### src/rtl/multicycle_control_pkg.sv
// Shared definitions for the multicycle RV32 subset control unit:
// opcode constants, ALU control codes, ALUOp codes and the FSM state set.
package multicycle_control_pkg;

    // RV32 major opcodes (IR[6:0])
    localparam logic [6:0] OP_LOAD   = 7'b0000011;
    localparam logic [6:0] OP_STORE  = 7'b0100011;
    localparam logic [6:0] OP_RTYPE  = 7'b0110011;
    localparam logic [6:0] OP_ITYPE  = 7'b0010011;
    localparam logic [6:0] OP_BRANCH = 7'b1100011;

    // ALU operation codes seen by the datapath ALU
    localparam logic [3:0] ALU_AND = 4'b0000;
    localparam logic [3:0] ALU_OR  = 4'b0001;
    localparam logic [3:0] ALU_ADD = 4'b0010;
    localparam logic [3:0] ALU_SUB = 4'b0110;

    // Coarse ALU request from the FSM, refined by the ALU decoder
    typedef enum logic [1:0] {
        ALUOP_ADD,
        ALUOP_SUB,
        ALUOP_RFUNCT,
        ALUOP_IFUNCT
    } alu_op_e;

    typedef enum logic [3:0] {
        FETCH,
        DECODE,
        MEMADR,
        MEMRD,
        MEMWB,
        MEMWR,
        EXEC_R,
        EXEC_I,
        ALUWB,
        BRANCH,
        HALT
    } state_e;

endpackage

### src/rtl/multicycle_control_alu_decoder.sv
// ALU decoder: maps the FSM's ALUOp request plus funct3/funct7[5] to the
// 4-bit ALU control code, and flags funct combinations the datapath cannot do.
// Ports:
//   i_alu_op        ALUOp request (ADD, SUB, RFUNCT, IFUNCT)
//   i_funct3        IR[14:12]
//   i_funct7_5      IR[30]
//   o_alu_control   ALU operation code
//   o_funct_valid   1 when the funct fields name a supported operation
module multicycle_control_alu_decoder
    import multicycle_control_pkg::*;
(
    input  alu_op_e     i_alu_op,
    input  logic [2:0]  i_funct3,
    input  logic        i_funct7_5,
    output logic [3:0]  o_alu_control,
    output logic        o_funct_valid
);

    always_comb begin
        o_alu_control = ALU_ADD;
        o_funct_valid = 1'b1;
        unique case (i_alu_op)
            ALUOP_ADD: o_alu_control = ALU_ADD;
            ALUOP_SUB: o_alu_control = ALU_SUB;
            ALUOP_RFUNCT: begin
                case ({i_funct7_5, i_funct3})
                    4'b0_000: o_alu_control = ALU_ADD;
                    4'b1_000: o_alu_control = ALU_SUB;
                    4'b0_111: o_alu_control = ALU_AND;
                    4'b0_110: o_alu_control = ALU_OR;
                    default:  o_funct_valid = 1'b0;
                endcase
            end
            ALUOP_IFUNCT: begin
                // IR[30] is immediate data for I-type, so it is ignored here
                case (i_funct3)
                    3'b000:  o_alu_control = ALU_ADD;
                    3'b110:  o_alu_control = ALU_OR;
                    3'b111:  o_alu_control = ALU_AND;
                    default: o_funct_valid = 1'b0;
                endcase
            end
            default: o_funct_valid = 1'b0;
        endcase
    end

endmodule

### src/rtl/multicycle_control.sv
// Main control FSM for the multicycle RV32 subset datapath. Moore-decodes every
// datapath enable/select and the ALU control code from the current state; only
// PCWrite in BRANCH follows the ALU zero flag.
// Ports:
//   i_clk, i_rst_n        clock, asynchronous active-low reset
//   i_opcode, i_funct3,   IR fields (IR[6:0], IR[14:12], IR[30])
//   i_funct7_5
//   i_zero                ALU zero flag
//   o_pc_write ... o_reg_write   datapath enables and mux selects
//   o_alu_control         ALU operation code
//   o_instr_done          pulse in the last cycle of each instruction
//   o_illegal             high while parked in HALT
module multicycle_control
    import multicycle_control_pkg::*;
#(
    parameter bit ILLEGAL_HALT = 1'b1
) (
    input  logic        i_clk,
    input  logic        i_rst_n,
    input  logic [6:0]  i_opcode,
    input  logic [2:0]  i_funct3,
    input  logic        i_funct7_5,
    input  logic        i_zero,
    output logic        o_pc_write,
    output logic        o_iord,
    output logic        o_mem_read,
    output logic        o_mem_write,
    output logic        o_ir_write,
    output logic        o_mem_to_reg,
    output logic        o_alu_src_a,
    output logic [1:0]  o_alu_src_b,
    output logic        o_pc_source,
    output logic        o_reg_write,
    output logic [3:0]  o_alu_control,
    output logic        o_instr_done,
    output logic        o_illegal
);

    state_e     r_state;
    state_e     w_state_next;
    alu_op_e    w_alu_op;
    logic [3:0] w_dec_ctl;
    logic       w_dec_valid;
    logic       w_legal;

    always_ff @(posedge i_clk or negedge i_rst_n) begin
        if (!i_rst_n) begin
            r_state <= FETCH;
        end else begin
            r_state <= w_state_next;
        end
    end

    // In DECODE the decoder is pointed at the instruction's funct class so its
    // valid flag doubles as the legality check; its control code is unused there.
    always_comb begin
        w_alu_op = ALUOP_ADD;
        case (r_state)
            DECODE: begin
                if (i_opcode == OP_RTYPE) begin
                    w_alu_op = ALUOP_RFUNCT;
                end else if (i_opcode == OP_ITYPE) begin
                    w_alu_op = ALUOP_IFUNCT;
                end
            end
            EXEC_R:  w_alu_op = ALUOP_RFUNCT;
            EXEC_I:  w_alu_op = ALUOP_IFUNCT;
            BRANCH:  w_alu_op = ALUOP_SUB;
            default: w_alu_op = ALUOP_ADD;
        endcase
    end

    multicycle_control_alu_decoder u_alu_decoder (
        .i_alu_op      (w_alu_op),
        .i_funct3      (i_funct3),
        .i_funct7_5    (i_funct7_5),
        .o_alu_control (w_dec_ctl),
        .o_funct_valid (w_dec_valid)
    );

    always_comb begin
        w_state_next  = r_state;
        o_pc_write    = 1'b0;
        o_iord        = 1'b0;
        o_mem_read    = 1'b0;
        o_mem_write   = 1'b0;
        o_ir_write    = 1'b0;
        o_mem_to_reg  = 1'b0;
        o_alu_src_a   = 1'b0;
        o_alu_src_b   = 2'b00;
        o_pc_source   = 1'b0;
        o_reg_write   = 1'b0;
        o_alu_control = ALU_ADD;
        o_instr_done  = 1'b0;
        o_illegal     = 1'b0;

        // Only meaningful in DECODE, where w_dec_valid checks the funct class
        case (i_opcode)
            OP_LOAD, OP_STORE:  w_legal = 1'b1;
            OP_RTYPE, OP_ITYPE: w_legal = w_dec_valid;
            OP_BRANCH:          w_legal = (i_funct3 == 3'b000);
            default:            w_legal = 1'b0;
        endcase

        // Reset forces the idle output pattern even though the state is FETCH
        if (i_rst_n) begin
            case (r_state)
                FETCH: begin
                    o_mem_read   = 1'b1;
                    o_ir_write   = 1'b1;
                    o_alu_src_b  = 2'b01;
                    w_state_next = DECODE;
                end
                DECODE: begin
                    o_alu_src_b = 2'b10;
                    o_pc_write  = 1'b1;
                    o_pc_source = 1'b1;
                    if (!w_legal) begin
                        if (ILLEGAL_HALT) begin
                            w_state_next = HALT;
                        end else begin
                            w_state_next = FETCH;
                        end
                    end else begin
                        case (i_opcode)
                            OP_LOAD, OP_STORE: w_state_next = MEMADR;
                            OP_RTYPE:          w_state_next = EXEC_R;
                            OP_ITYPE:          w_state_next = EXEC_I;
                            default:           w_state_next = BRANCH;
                        endcase
                    end
                end
                MEMADR: begin
                    o_alu_src_a  = 1'b1;
                    o_alu_src_b  = 2'b10;
                    w_state_next = (i_opcode == OP_LOAD) ? MEMRD : MEMWR;
                end
                MEMRD: begin
                    o_iord       = 1'b1;
                    o_mem_read   = 1'b1;
                    w_state_next = MEMWB;
                end
                MEMWB: begin
                    o_reg_write  = 1'b1;
                    o_mem_to_reg = 1'b1;
                    o_instr_done = 1'b1;
                    w_state_next = FETCH;
                end
                MEMWR: begin
                    o_iord       = 1'b1;
                    o_mem_write  = 1'b1;
                    o_instr_done = 1'b1;
                    w_state_next = FETCH;
                end
                EXEC_R: begin
                    o_alu_src_a   = 1'b1;
                    o_alu_src_b   = 2'b00;
                    o_alu_control = w_dec_ctl;
                    w_state_next  = ALUWB;
                end
                EXEC_I: begin
                    o_alu_src_a   = 1'b1;
                    o_alu_src_b   = 2'b10;
                    o_alu_control = w_dec_ctl;
                    w_state_next  = ALUWB;
                end
                ALUWB: begin
                    o_reg_write  = 1'b1;
                    o_instr_done = 1'b1;
                    w_state_next = FETCH;
                end
                BRANCH: begin
                    o_alu_src_a   = 1'b1;
                    o_alu_src_b   = 2'b00;
                    o_alu_control = w_dec_ctl;
                    o_pc_source   = 1'b1;
                    o_pc_write    = i_zero;
                    o_instr_done  = 1'b1;
                    w_state_next  = FETCH;
                end
                HALT: begin
                    o_illegal    = 1'b1;
                    w_state_next = HALT;
                end
                default: w_state_next = FETCH;
            endcase
        end
    end

endmodule

### config.mk
export PLATFORM = asap7
export DESIGN_NAME = multicycle_control
export DESIGN_NICKNAME = d
export VERILOG_FILES = /design/src/rtl/multicycle_control_pkg.sv /design/src/rtl/multicycle_control_alu_decoder.sv /design/src/rtl/multicycle_control.sv
export SDC_FILE = /design/constraint.sdc
export NUM_CORES = 1
export LEC_CHECK = 0
export ABC_AREA = 1
export BUFFER_PORTS_ARGS = -buffer_cell BUFx2_ASAP7_75t_R
export CAP_MARGIN = 30
export CORE_ASPECT_RATIO = 0.8
export CORE_MARGIN = 1
export CORE_UTILIZATION = 55
export CORNER = WC
export DETAILED_ROUTE_END_ITERATION = 10
export PLACE_DENSITY = 0.95
export SYNTH_ARGS = -nofsm -noshare
export SYNTH_HDL_FRONTEND = slang
export SYNTH_SLANG_ARGS = --single-unit
### constraint.sdc
# times in ps, capacitances in fF
create_clock -name i_clk -period 980 [get_ports i_clk]
set_clock_uncertainty 10 [all_clocks]
set_input_delay 196 -clock i_clk [delete_from_list [all_inputs] [get_ports i_clk]]
set_output_delay 196 -clock i_clk [all_outputs]
set_load 2 [all_outputs]
==> metrics.txt, run 1 <==
outcome=completed; FF-to-FF End=r_state[2]$_DFFE_PN0P_; Startpoint Class=flop; dpl hpwl=213 µm; detailed-router iteration count before antenna repair=2; Final ANT Viol Nets=0; vias in the first global route=about 980; setup slack, reg-to-reg=531 ps; final routed DRC violation total=0; total CTS buffers=3; reg2reg path depth=10; Total Routing Usage GR=0.0737; Top reg by flops=r_state; xor/xnor share of the synthesized area=0; Rows=14; post-synthesis adder-cell area fraction=0; VDD IR-drop max=809 µV; ys flop type=DFFASRHQNx1; Leak=between 150 and 200 nW; Die W=7.15 µm; CP arrival=507 ps; Pint=0.0119 mW; M2 WL=about 85 µm; Yosys Warn Count=1; Routed M4 length=about 28 µm; vias per inst=6.00; first-pass GRT wire length=412 µm; Clock Power Share=0.169; total core area=roughly 19 µm²; final instance area=between 10 and 15 µm²; largest family of logic cells by synthesized area=simple AND/OR/NAND/NOR gates; CTS Root Cell=BUFx2; Final Critical Period=just over 700 ps; initial drt markers=55; switching share of total power=0.481; Mapped Avg Cell Area=0.103 µm²; P_sw=0.0111 mW; fraction of synthesis flops using an asynchronous set or reset pin=1.00; critical path class=flop to output pin; Slowest cell on crit path=DFFASRHQNx1; crit path from=r_state[1]$_DFFE_PN0P_; proportion of power drawn by combinational gates=0.589; cells resized by post-CTS repair=0; #FFs+latches synth=4; CP max stage delay=126 ps; Compound-Gate Fraction of Synth Area=0.196; Worst Hold Margin=107 ps; Die Area=43.8 µm²; CTS tree=built; final-report max-slew violation count=0; final hold vios=0; DR WL/cell=1.41 µm; IO Count=31; sequential area share after synthesis=0.130; worst skew pair latency=52 ps; M3 routed WL=around 110 µm; pwr dens=about 1600 nW/µm²; CP Capture Type=output pin; Die Y=6.12 µm; Synth cell types=26; most frequent cell on the critical path=NOR2x2; max FFs per register=4; sequential share of power=0.241; Initial Utilization=0.609; Fmax=~1400 MHz; final worst slack=approximately 270 ps; worst r2r src=r_state[1]$_DFFE_PN0P_; DP Cell Count=167; Bufs on Longest Clock Path=2; RSZ-0062 raised after global routing=no; most frequent cells in the layout=32 x BUFx2, 19 x NAND2x1, 13 x NOR2x1, 12 x INVx1, 9 x AND3x1; GP Congestion=~0.49; setup_tns=0 ps; most common cell after layout, fill and taps aside=BUFx2; fin crit share=0.728; # setup viols final=0; max-cap violation count=0; post-CTS setup buffers=0; # clock sinks=4; Top Registers=r_state x4; crit path capture=o_alu_control[0]; pin count of the biggest net entering global routing=14; Slew headroom=0.596; input/output buffers=29; H-Tree Depth=1; fraction of the mapped netlist area in simple logic gates=0.556; Min-Delay Path Class=flop to flop; # fillers=114; Layout area overhead=23.0%; Place WS=273 ps; CP Data Required Time=774 ps; non-filler instance count after layout=170; via count=1020; final net count=158; critical path cell sequence=INVx2 > NOR2x2 > NAND2x2 > NOR2x2 > AOI21x1 > NAND2x2 > NAND2x1 > OR3x1 > NOR2x2 > BUFx2; clock-pin slew on the worst setup and hold paths=13 ps; diodes inserted=0; Placement Cell Area=roughly 14 µm²; global route overflow=0; Worst Tran Pin Value=129 ps; post-synthesis cell area=roughly 12 µm²; layout cell share with drive strength beyond 1=0.366; synthesized instance count=113; Post-CTS Hold Fix Bufs=0; Crit Path Max Fanout=6; Routed Wire Length=239 µm
[routing by layer]
layer,global-route usage,part of all wire,vias up
M4,0.0318,0.12,15
M3,0.144,0.48,73
M5,0.0238,0.050,0
M7,0,0,-
M1,-,-,413
M2,0.160,0.36,519
M6,0,0,0
[layout make-up]
type	instances	area [µm²]	area share
clock buffer	3	0.219	0.0152
tie	5	0.219	0.0152
timing repair buffer	29	2.11	0.147
sequential	4	1.52	0.106
tap	28	0.816	0.0569
multi-input combinational	86	8.78	0.611
inverter	15	0.700	0.0487
[critical path: cells and delay by family, from the launching register on]
kind | cells | cell delay (ps)
compound gates | 1 | 37
simple gates | 7 | 210
buf+inv | 2 | 79
flops | 1 | 126
[stage by stage]
step           power, mW  utilization
6_report          0.0232        0.748
5_1_grt           0.0242        0.748
4_1_cts           0.0232        0.748
3_5_place_dp      0.0192        0.737
3_3_place_gp      0.0190        0.737
2_1_floorplan     0.0167            -
[synthesized netlist by cell type, types with 3 or more instances]
master	count	area share
DFFASRHQNx1	4	0.13
NAND3x1	3	0.041
OR3x1	6	0.045
INVx2	3	0.015
NOR2x1	13	0.097
AND2x2	6	0.045
OA21x2	3	0.026
BUFx2	3	0.019
NAND2x1	19	0.14
INVx1	12	0.045
AO21x1	4	0.030
AOI21x1	6	0.060
NOR2x2	4	0.050
AND3x1	9	0.067
OAI21x1	4	0.040
[cell families (layout without fill, tap and decap cells)]
kind of cell           Yosys count  count (layout)
DFF                              4               4
and+or+nand+nor                 66              66
buffers and inverters           21              47
AOI/OAI and AO/OA               20              20
other                            2               5
[worst min path at each step]
stage | slack, ps | startpoint | to | cells after the start
floorplan | 95 | r_state[2]$_DFFE_PN0P_ | r_state[2]$_DFFE_PN0P_ | 2
global placement | 105 | r_state[1]$_DFFE_PN0P_ | r_state[1]$_DFFE_PN0P_ | 1
detailed placement | 106 | r_state[1]$_DFFE_PN0P_ | r_state[1]$_DFFE_PN0P_ | 1
CTS | 107 | r_state[1]$_DFFE_PN0P_ | r_state[1]$_DFFE_PN0P_ | 1
global route | 113 | r_state[1]$_DFFE_PN0P_ | r_state[1]$_DFFE_PN0P_ | 1
finish | 107 | r_state[1]$_DFFE_PN0P_ | r_state[1]$_DFFE_PN0P_ | 1
[power by group through the flow]
stage          combinational, mW  clock (mW)  sequential [mW]
2_1_floorplan             0.0119           0          0.00477
3_3_place_gp              0.0134           0          0.00563
3_5_place_dp              0.0136           0          0.00563
4_1_cts                   0.0136     0.00395          0.00559
5_1_grt                   0.0144     0.00419          0.00570
6_report                  0.0136     0.00393          0.00559
(Power assumes the default switching activity.)
==> run 2, diff against run 1 <==
Settings changed: CORE_UTILIZATION 55 to 46, PLACE_DENSITY 0.95 to 0.87.
Clock period 980 ps to 620 ps, I/O delays scaled along.
==> run 2 against run 1 <==
  * Worst hold slack got worse by 39 ps
  * First-iteration DRC count is 91% lower
  * Combinational power grew 86%
  * Cell count up 6.5%
  * Critical path depth down 1
  * Sequential power increased by 30%
  * Largest cell class unchanged
==> metrics.txt, run 2 (synthesized netlist as in run 1, its figures left out) <==
Worst Hold Margin=67.7 ps (-38.8 ps); final routed DRC violation total=0 (unchanged); Top reg by flops=r_state; total CTS buffers=3 (unchanged); Initial Utilization=0.486 (-0.123); GP Congestion=0.476 (-2.1%); critical path class=flop to output pin; CP arrival=465 ps (-43 ps); initial drt markers=5 (-91%); dpl hpwl=221 µm (+3.9%); Routed Wire Length=254 µm (+6.3%); first-pass GRT wire length=422 µm (+2.4%); setup slack, reg-to-reg=200 ps (-332 ps); reg2reg path depth=10 (unchanged); setup_tns=0 ps (unchanged); most common cell after layout, fill and taps aside=BUFx2; final net count=165 (+4.4%); vias per inst=5.81 (-3.1%); most frequent cells in the layout=36 x BUFx2, 19 x NAND2x1, 13 x NOR2x1, 12 x INVx1, 9 x AND3x1; Crit Path Max Fanout=6 (unchanged); CP Data Required Time=486 ps (-288 ps); CP Capture Type=output pin; Total Routing Usage GR=0.0652 (-0.00853); pwr dens=2560 nW/µm² (+59%); Final Power=0.0387 mW (+67%); Leak=173 nW (+5.6%); Top Registers=r_state x4; Die Area=49.7 µm² (+13%); Die Y=6.51 µm (+6.3%); FF-to-FF End=r_state[2]$_DFFE_PN0P_; # clock sinks=4 (unchanged); Layout area overhead=29.2%; VDD IR-drop max=1650 µV (+100%); via count=1052 (+3.1%); critical path cell sequence=AND2x4 > NAND2x2 > NOR2x2 > AOI21x1 > NAND2x2 > NAND2x1 > OR3x1 > NOR2x2 > BUFx2; Slowest cell on crit path=DFFASRHQNx1; pin count of the biggest net entering global routing=14 (unchanged); global route overflow=0 (unchanged); Startpoint Class=flop; Fmax=1670 MHz; DR WL/cell=1.40 µm (-0.18%); Min-Delay Path Class=input pin to async pin; Bufs on Longest Clock Path=2 (unchanged); diodes inserted=0 (unchanged); worst r2r src=r_state[3]$_DFFE_PN0P_; Final Critical Period=around 600 ps; CTS tree=built; input/output buffers=29 (unchanged); Final ANT Viol Nets=0 (unchanged); layout cell share with drive strength beyond 1=0.396 (+0.0298); worst skew pair latency=50 ps (-2 ps); H-Tree Depth=1 (unchanged); Slew headroom=0.751 (+0.154); outcome=completed; Post-CTS Hold Fix Bufs=0 (unchanged); CTS Root Cell=BUFx2; RSZ-0062 raised after global routing=no; IO Count=31 (unchanged); total core area=24.0 µm² (+25%); max FFs per register=4 (unchanged); fin crit share=0.966; final-report max-slew violation count=0 (unchanged); CP max stage delay=115 ps (-11 ps); detailed-router iteration count before antenna repair=2 (unchanged); vias in the first global route=1022 (+4.1%); clock-pin slew on the worst setup and hold paths=16 ps (+2 ps); max-cap violation count=0 (unchanged); # setup viols final=0 (unchanged); Rows=16 (+2); Worst Tran Pin Value=79.8 ps (-49.4 ps); final hold vios=0 (unchanged); Die W=7.63 µm (+6.7%)
-- run 2: cell count changes in the layout (fill, tap and decap cells not counted), sizes merged --
cell	previous run	this run
BUF	32	39
-- run 2: repair_timing --
item	CTS	global route
setup buffers	3	2
hold endpoints to repair	0	0
pin swaps	0	0
resized for setup	0	0
endpoints found under the setup margin	1	2
gates cloned	0	0
-- run 2: per-layer routing --
layer  global-route usage  share of wire  wire, µm  vias to the layer above
M6                      0              0         0                        0
M2                  0.128           0.34        86                      541
M5                 0.0216          0.047        12                        0
M4                 0.0283           0.13        32                       15
M7                      0              0         0                        -
M1                      -              -         -                      427
M3                  0.139           0.48       122                       69
-- run 2: cell type report --
class | instances | area, µm²
Sequential cell | 4 | 1.52
Timing Repair Buffer | 36 | 2.73
Inverter | 15 | 0.700
Tie cell | 5 | 0.219
Clock buffer | 3 | 0.219
Multi-Input combinational cell | 86 | 8.78
Tap cell | 32 | 0.933
Fill cell | 138 | 8.94
-- run 2: power by group --
| group | switching [mW] | internal (mW) |
|---|---|---|
| clock | 0.00235 | 0.00379 |
| combinational | 0.0148 | 0.0104 |
| sequential | 0.000971 | 0.00626 |
| total | 0.0181 | 0.0204 |
-- run 2: how the worst max path moves through the flow --
stage / startpoint / to / slack (ps)
after global placement: r_state[2]$_DFFE_PN0P_ / o_alu_control[0] / 55
after CTS: r_state[0]$_DFFE_PN0P_ / o_alu_control[0] / 0.7
after floorplan: r_state[1]$_DFFE_PN0P_ / o_alu_control[0] / 89
after global routing: r_state[3]$_DFFE_PN0P_ / o_alu_control[0] / 6
after detailed placement: r_state[2]$_DFFE_PN0P_ / o_alu_control[0] / 46
final: r_state[3]$_DFFE_PN0P_ / o_alu_control[0] / 21
-- run 2: through the flow --
stage | instances | setup slack (ps) | utilization | area [µm²]
final | 181 | 21.4 | 0.628 | 15.1
after global routing | 181 | 5.59 | 0.628 | 15.1
after CTS | 179 | 0.744 | 0.618 | 14.9
after detailed placement | 173 | 46.4 | 0.600 | 14.4
after global placement | 173 | 54.5 | 0.600 | 14.4
after floorplan | 116 | 89.1 | - | 11.8
-- run 2: worst max-delay path, delay by kind of cell, from the launching register on --
family                 cells  cell delay, ps
AO/OA/AOI/OAI              1              36
buffers and inverters      1              34
flip-flops                 1             115
AND/OR/NAND/NOR            7             227
==> run 3, diff against run 2 <==
Settings changed: MAX_ROUTING_LAYER set to M5.
==> run 3 against run 2 <==
  * First-iteration DRC count unchanged
  * Setup slack got worse by 0.13 ps
  * Die area did not move
  * Via count decreased by 0.95%
  * Critical path depth unchanged
  * Register-to-register slack hardly changed
  * Flip-flop and latch count is the same
  * Maximum frequency about the same
  * Power rose by 0.10%
  * Clock power about the same
  * Sequential power about the same
  * Highest routed layer unchanged
  * Clock-buffer cell count did not move
==> metrics.txt, run 3 (synthesized netlist as in run 1, its figures left out) <==
Final Critical Period=599 ps (+0.125 ps); fin crit share=0.966 (about the same); non-filler instance count after layout=181 (unchanged); CTS Root Cell=BUFx2; vias in the first global route=1017 (-0.49%); Rows=16 (unchanged); # setup viols final=0 (unchanged); RSZ-0062 raised after global routing=no; clock-pin slew on the worst setup and hold paths=16 ps (about the same); layout cell share with drive strength beyond 1=0.396 (unchanged); proportion of power drawn by combinational gates=0.654 (about the same); Routed Wire Length=254 µm (unchanged); Layout area overhead=29.2% (unchanged); DR WL/cell=1.40 µm (unchanged); pwr dens=2570 nW/µm² (+0.10%); H-Tree Depth=1 (unchanged); Min-Delay Path Class=input pin to async pin; critical path class=flop to output pin; Slowest cell on crit path=DFFASRHQNx1; final hold vios=0 (unchanged); Clock Power Share=0.159 (about the same); Bufs on Longest Clock Path=2 (unchanged); diodes inserted=0 (unchanged); Post-CTS Hold Fix Bufs=0 (unchanged); Leak=173 nW (unchanged); Final Power=0.0387 mW (+0.10%); outcome=completed; total CTS buffers=3 (unchanged); sequential share of power=0.187 (about the same); M2 WL=89 µm (+3.5%); Total Routing Usage GR=0.0848 (+0.0196); family with the most delay on the worst path=simple AND/OR/NAND/NOR gates; CP max stage delay=115 ps (about the same); Pint=0.0204 mW (about the same); Top reg by flops=r_state; Worst Hold Margin=67.3 ps (-0.448 ps); critical path cell sequence=AND2x4 > NAND2x2 > NOR2x2 > AOI21x1 > NAND2x2 > NAND2x1 > OR3x1 > NOR2x2 > BUFx2; worst skew pair latency=50 ps (about the same); CP Capture Type=output pin; Final ANT Viol Nets=0 (unchanged); max FFs per register=4 (unchanged); input/output buffers=29 (unchanged); DP Cell Count=173 (unchanged); dpl hpwl=221 µm (unchanged); Crit Path Max Fanout=6 (unchanged); switching share of total power=0.468 (+0.000530); vias per inst=5.76 (-0.95%); via count=1042 (-0.95%); Place WS=46.3 ps (-0.0769 ps); GP Congestion=0.523 (+10%); Startpoint Class=flop; Routed M4 length=29 µm (-9.4%); final-report max-slew violation count=0 (unchanged); global route overflow=0 (unchanged); VDD IR-drop max=1650 µV (about the same); Buffers & Inverters on Critical Path=1 (unchanged); total core area=24.0 µm² (unchanged); Initial Utilization=0.486 (unchanged); final routed DRC violation total=0 (unchanged); IO Count=31 (unchanged); most common cell after layout, fill and taps aside=BUFx2; Fmax=1670 MHz (about the same); detailed-router iteration count before antenna repair=2 (unchanged); Die Y=6.51 µm (unchanged); Worst Tran Pin Value=79.7 ps (-0.127 ps); setup slack, reg-to-reg=200 ps (about the same); reg2reg path depth=10 (unchanged); CTS tree=built; Top Registers=r_state x4; Slew headroom=0.751 (about the same); # clock sinks=4 (unchanged); M3 routed WL=123 µm (+0.82%); CP arrival=465 ps (about the same); final worst slack=21.2 ps (-0.125 ps); P_sw=0.0181 mW (+0.22%); Die Area=49.7 µm² (unchanged); most frequent cells in the layout=36 x BUFx2, 19 x NAND2x1, 13 x NOR2x1, 12 x INVx1, 9 x AND3x1; # fillers=138 (unchanged); first-pass GRT wire length=423 µm (+0.24%); pin count of the biggest net entering global routing=14 (unchanged); stages on the worst setup path=9 (unchanged); setup_tns=0 ps (unchanged); CP Data Required Time=486 ps (about the same); final net count=165 (unchanged); max-cap violation count=0 (unchanged); initial drt markers=5 (unchanged); Die W=7.63 µm (unchanged)
==> run 3: worst reg2reg max path: stages, from the launching register on <==
cell and delay (ps):
DFFASRHQNx1 115, BUFx3 48, NOR2x1 23, NAND2x1 22, NAND2x1 22, AOI21x1 27
NAND2x2 27, NAND2x1 21, NAND2x1 28, NAND2x1 23, AOI22x1 23
==> run 3: layer usage <==
layer  share of wire  track usage  up-vias
M4              0.11       0.0250       15
M7                 0            -        -
M2              0.35        0.131      526
M5             0.047       0.0208        0
M6                 0            -        0
M3              0.48        0.140       74
M1                 -            -      427
==> run 3: area by class of cell <==
cell class | instances | area (µm²) | share of cell area
multi-input combinational | 86 | 8.78 | 0.582
timing repair buffer | 36 | 2.73 | 0.181
sequential | 4 | 1.52 | 0.100
tap | 32 | 0.933 | 0.0618
inverter | 15 | 0.700 | 0.0464
clock buffer | 3 | 0.219 | 0.0145
tie | 5 | 0.219 | 0.0145
==> run 3: power groups by stage <==
stage / clock [mW] / sequential (mW) / combinational [mW]
6_report: 0.00617 / 0.00724 / 0.0253
2_1_floorplan: 0 / 0.00753 / 0.0187
4_1_cts: 0.00619 / 0.00797 / 0.0236
3_5_place_dp: 0 / 0.00854 / 0.0222
5_1_grt: 0.00648 / 0.00730 / 0.0265
3_3_place_gp: 0 / 0.00851 / 0.0219
==> run 3: path summary, 6_finish.rpt <==
check	startpoint	endpoint
worst max-delay path	r_state[3]$_DFFE_PN0P_	o_alu_control[0]
worst min-delay path	i_rst_n	r_state[2]$_DFFE_PN0P_
worst max register to register	r_state[3]$_DFFE_PN0P_	r_state[2]$_DFFE_PN0P_
worst min register to register	r_state[1]$_DFFE_PN0P_	r_state[1]$_DFFE_PN0P_
max in group asynchronous	i_rst_n	r_state[3]$_DFFE_PN0P_
min in group i_clk	i_opcode[5]	r_state[1]$_DFFE_PN0P_
==> run 3: repair_timing <==
item,in CTS,in global routing
gates resized for setup,0,0
setup buffers,3,2
cloned,0,0
endpoints found under the setup margin,1,2
==> run 3: per-stage QoR <==
| stage | area (µm²) | utilization |
|---|---|---|
| 6_report | 15.1 | 0.628 |
| 5_1_grt | 15.1 | 0.628 |
| 4_1_cts | 14.9 | 0.618 |
| 2_1_floorplan | 11.8 | - |
| 3_3_place_gp | 14.4 | 0.600 |
| 3_5_place_dp | 14.4 | 0.600 |
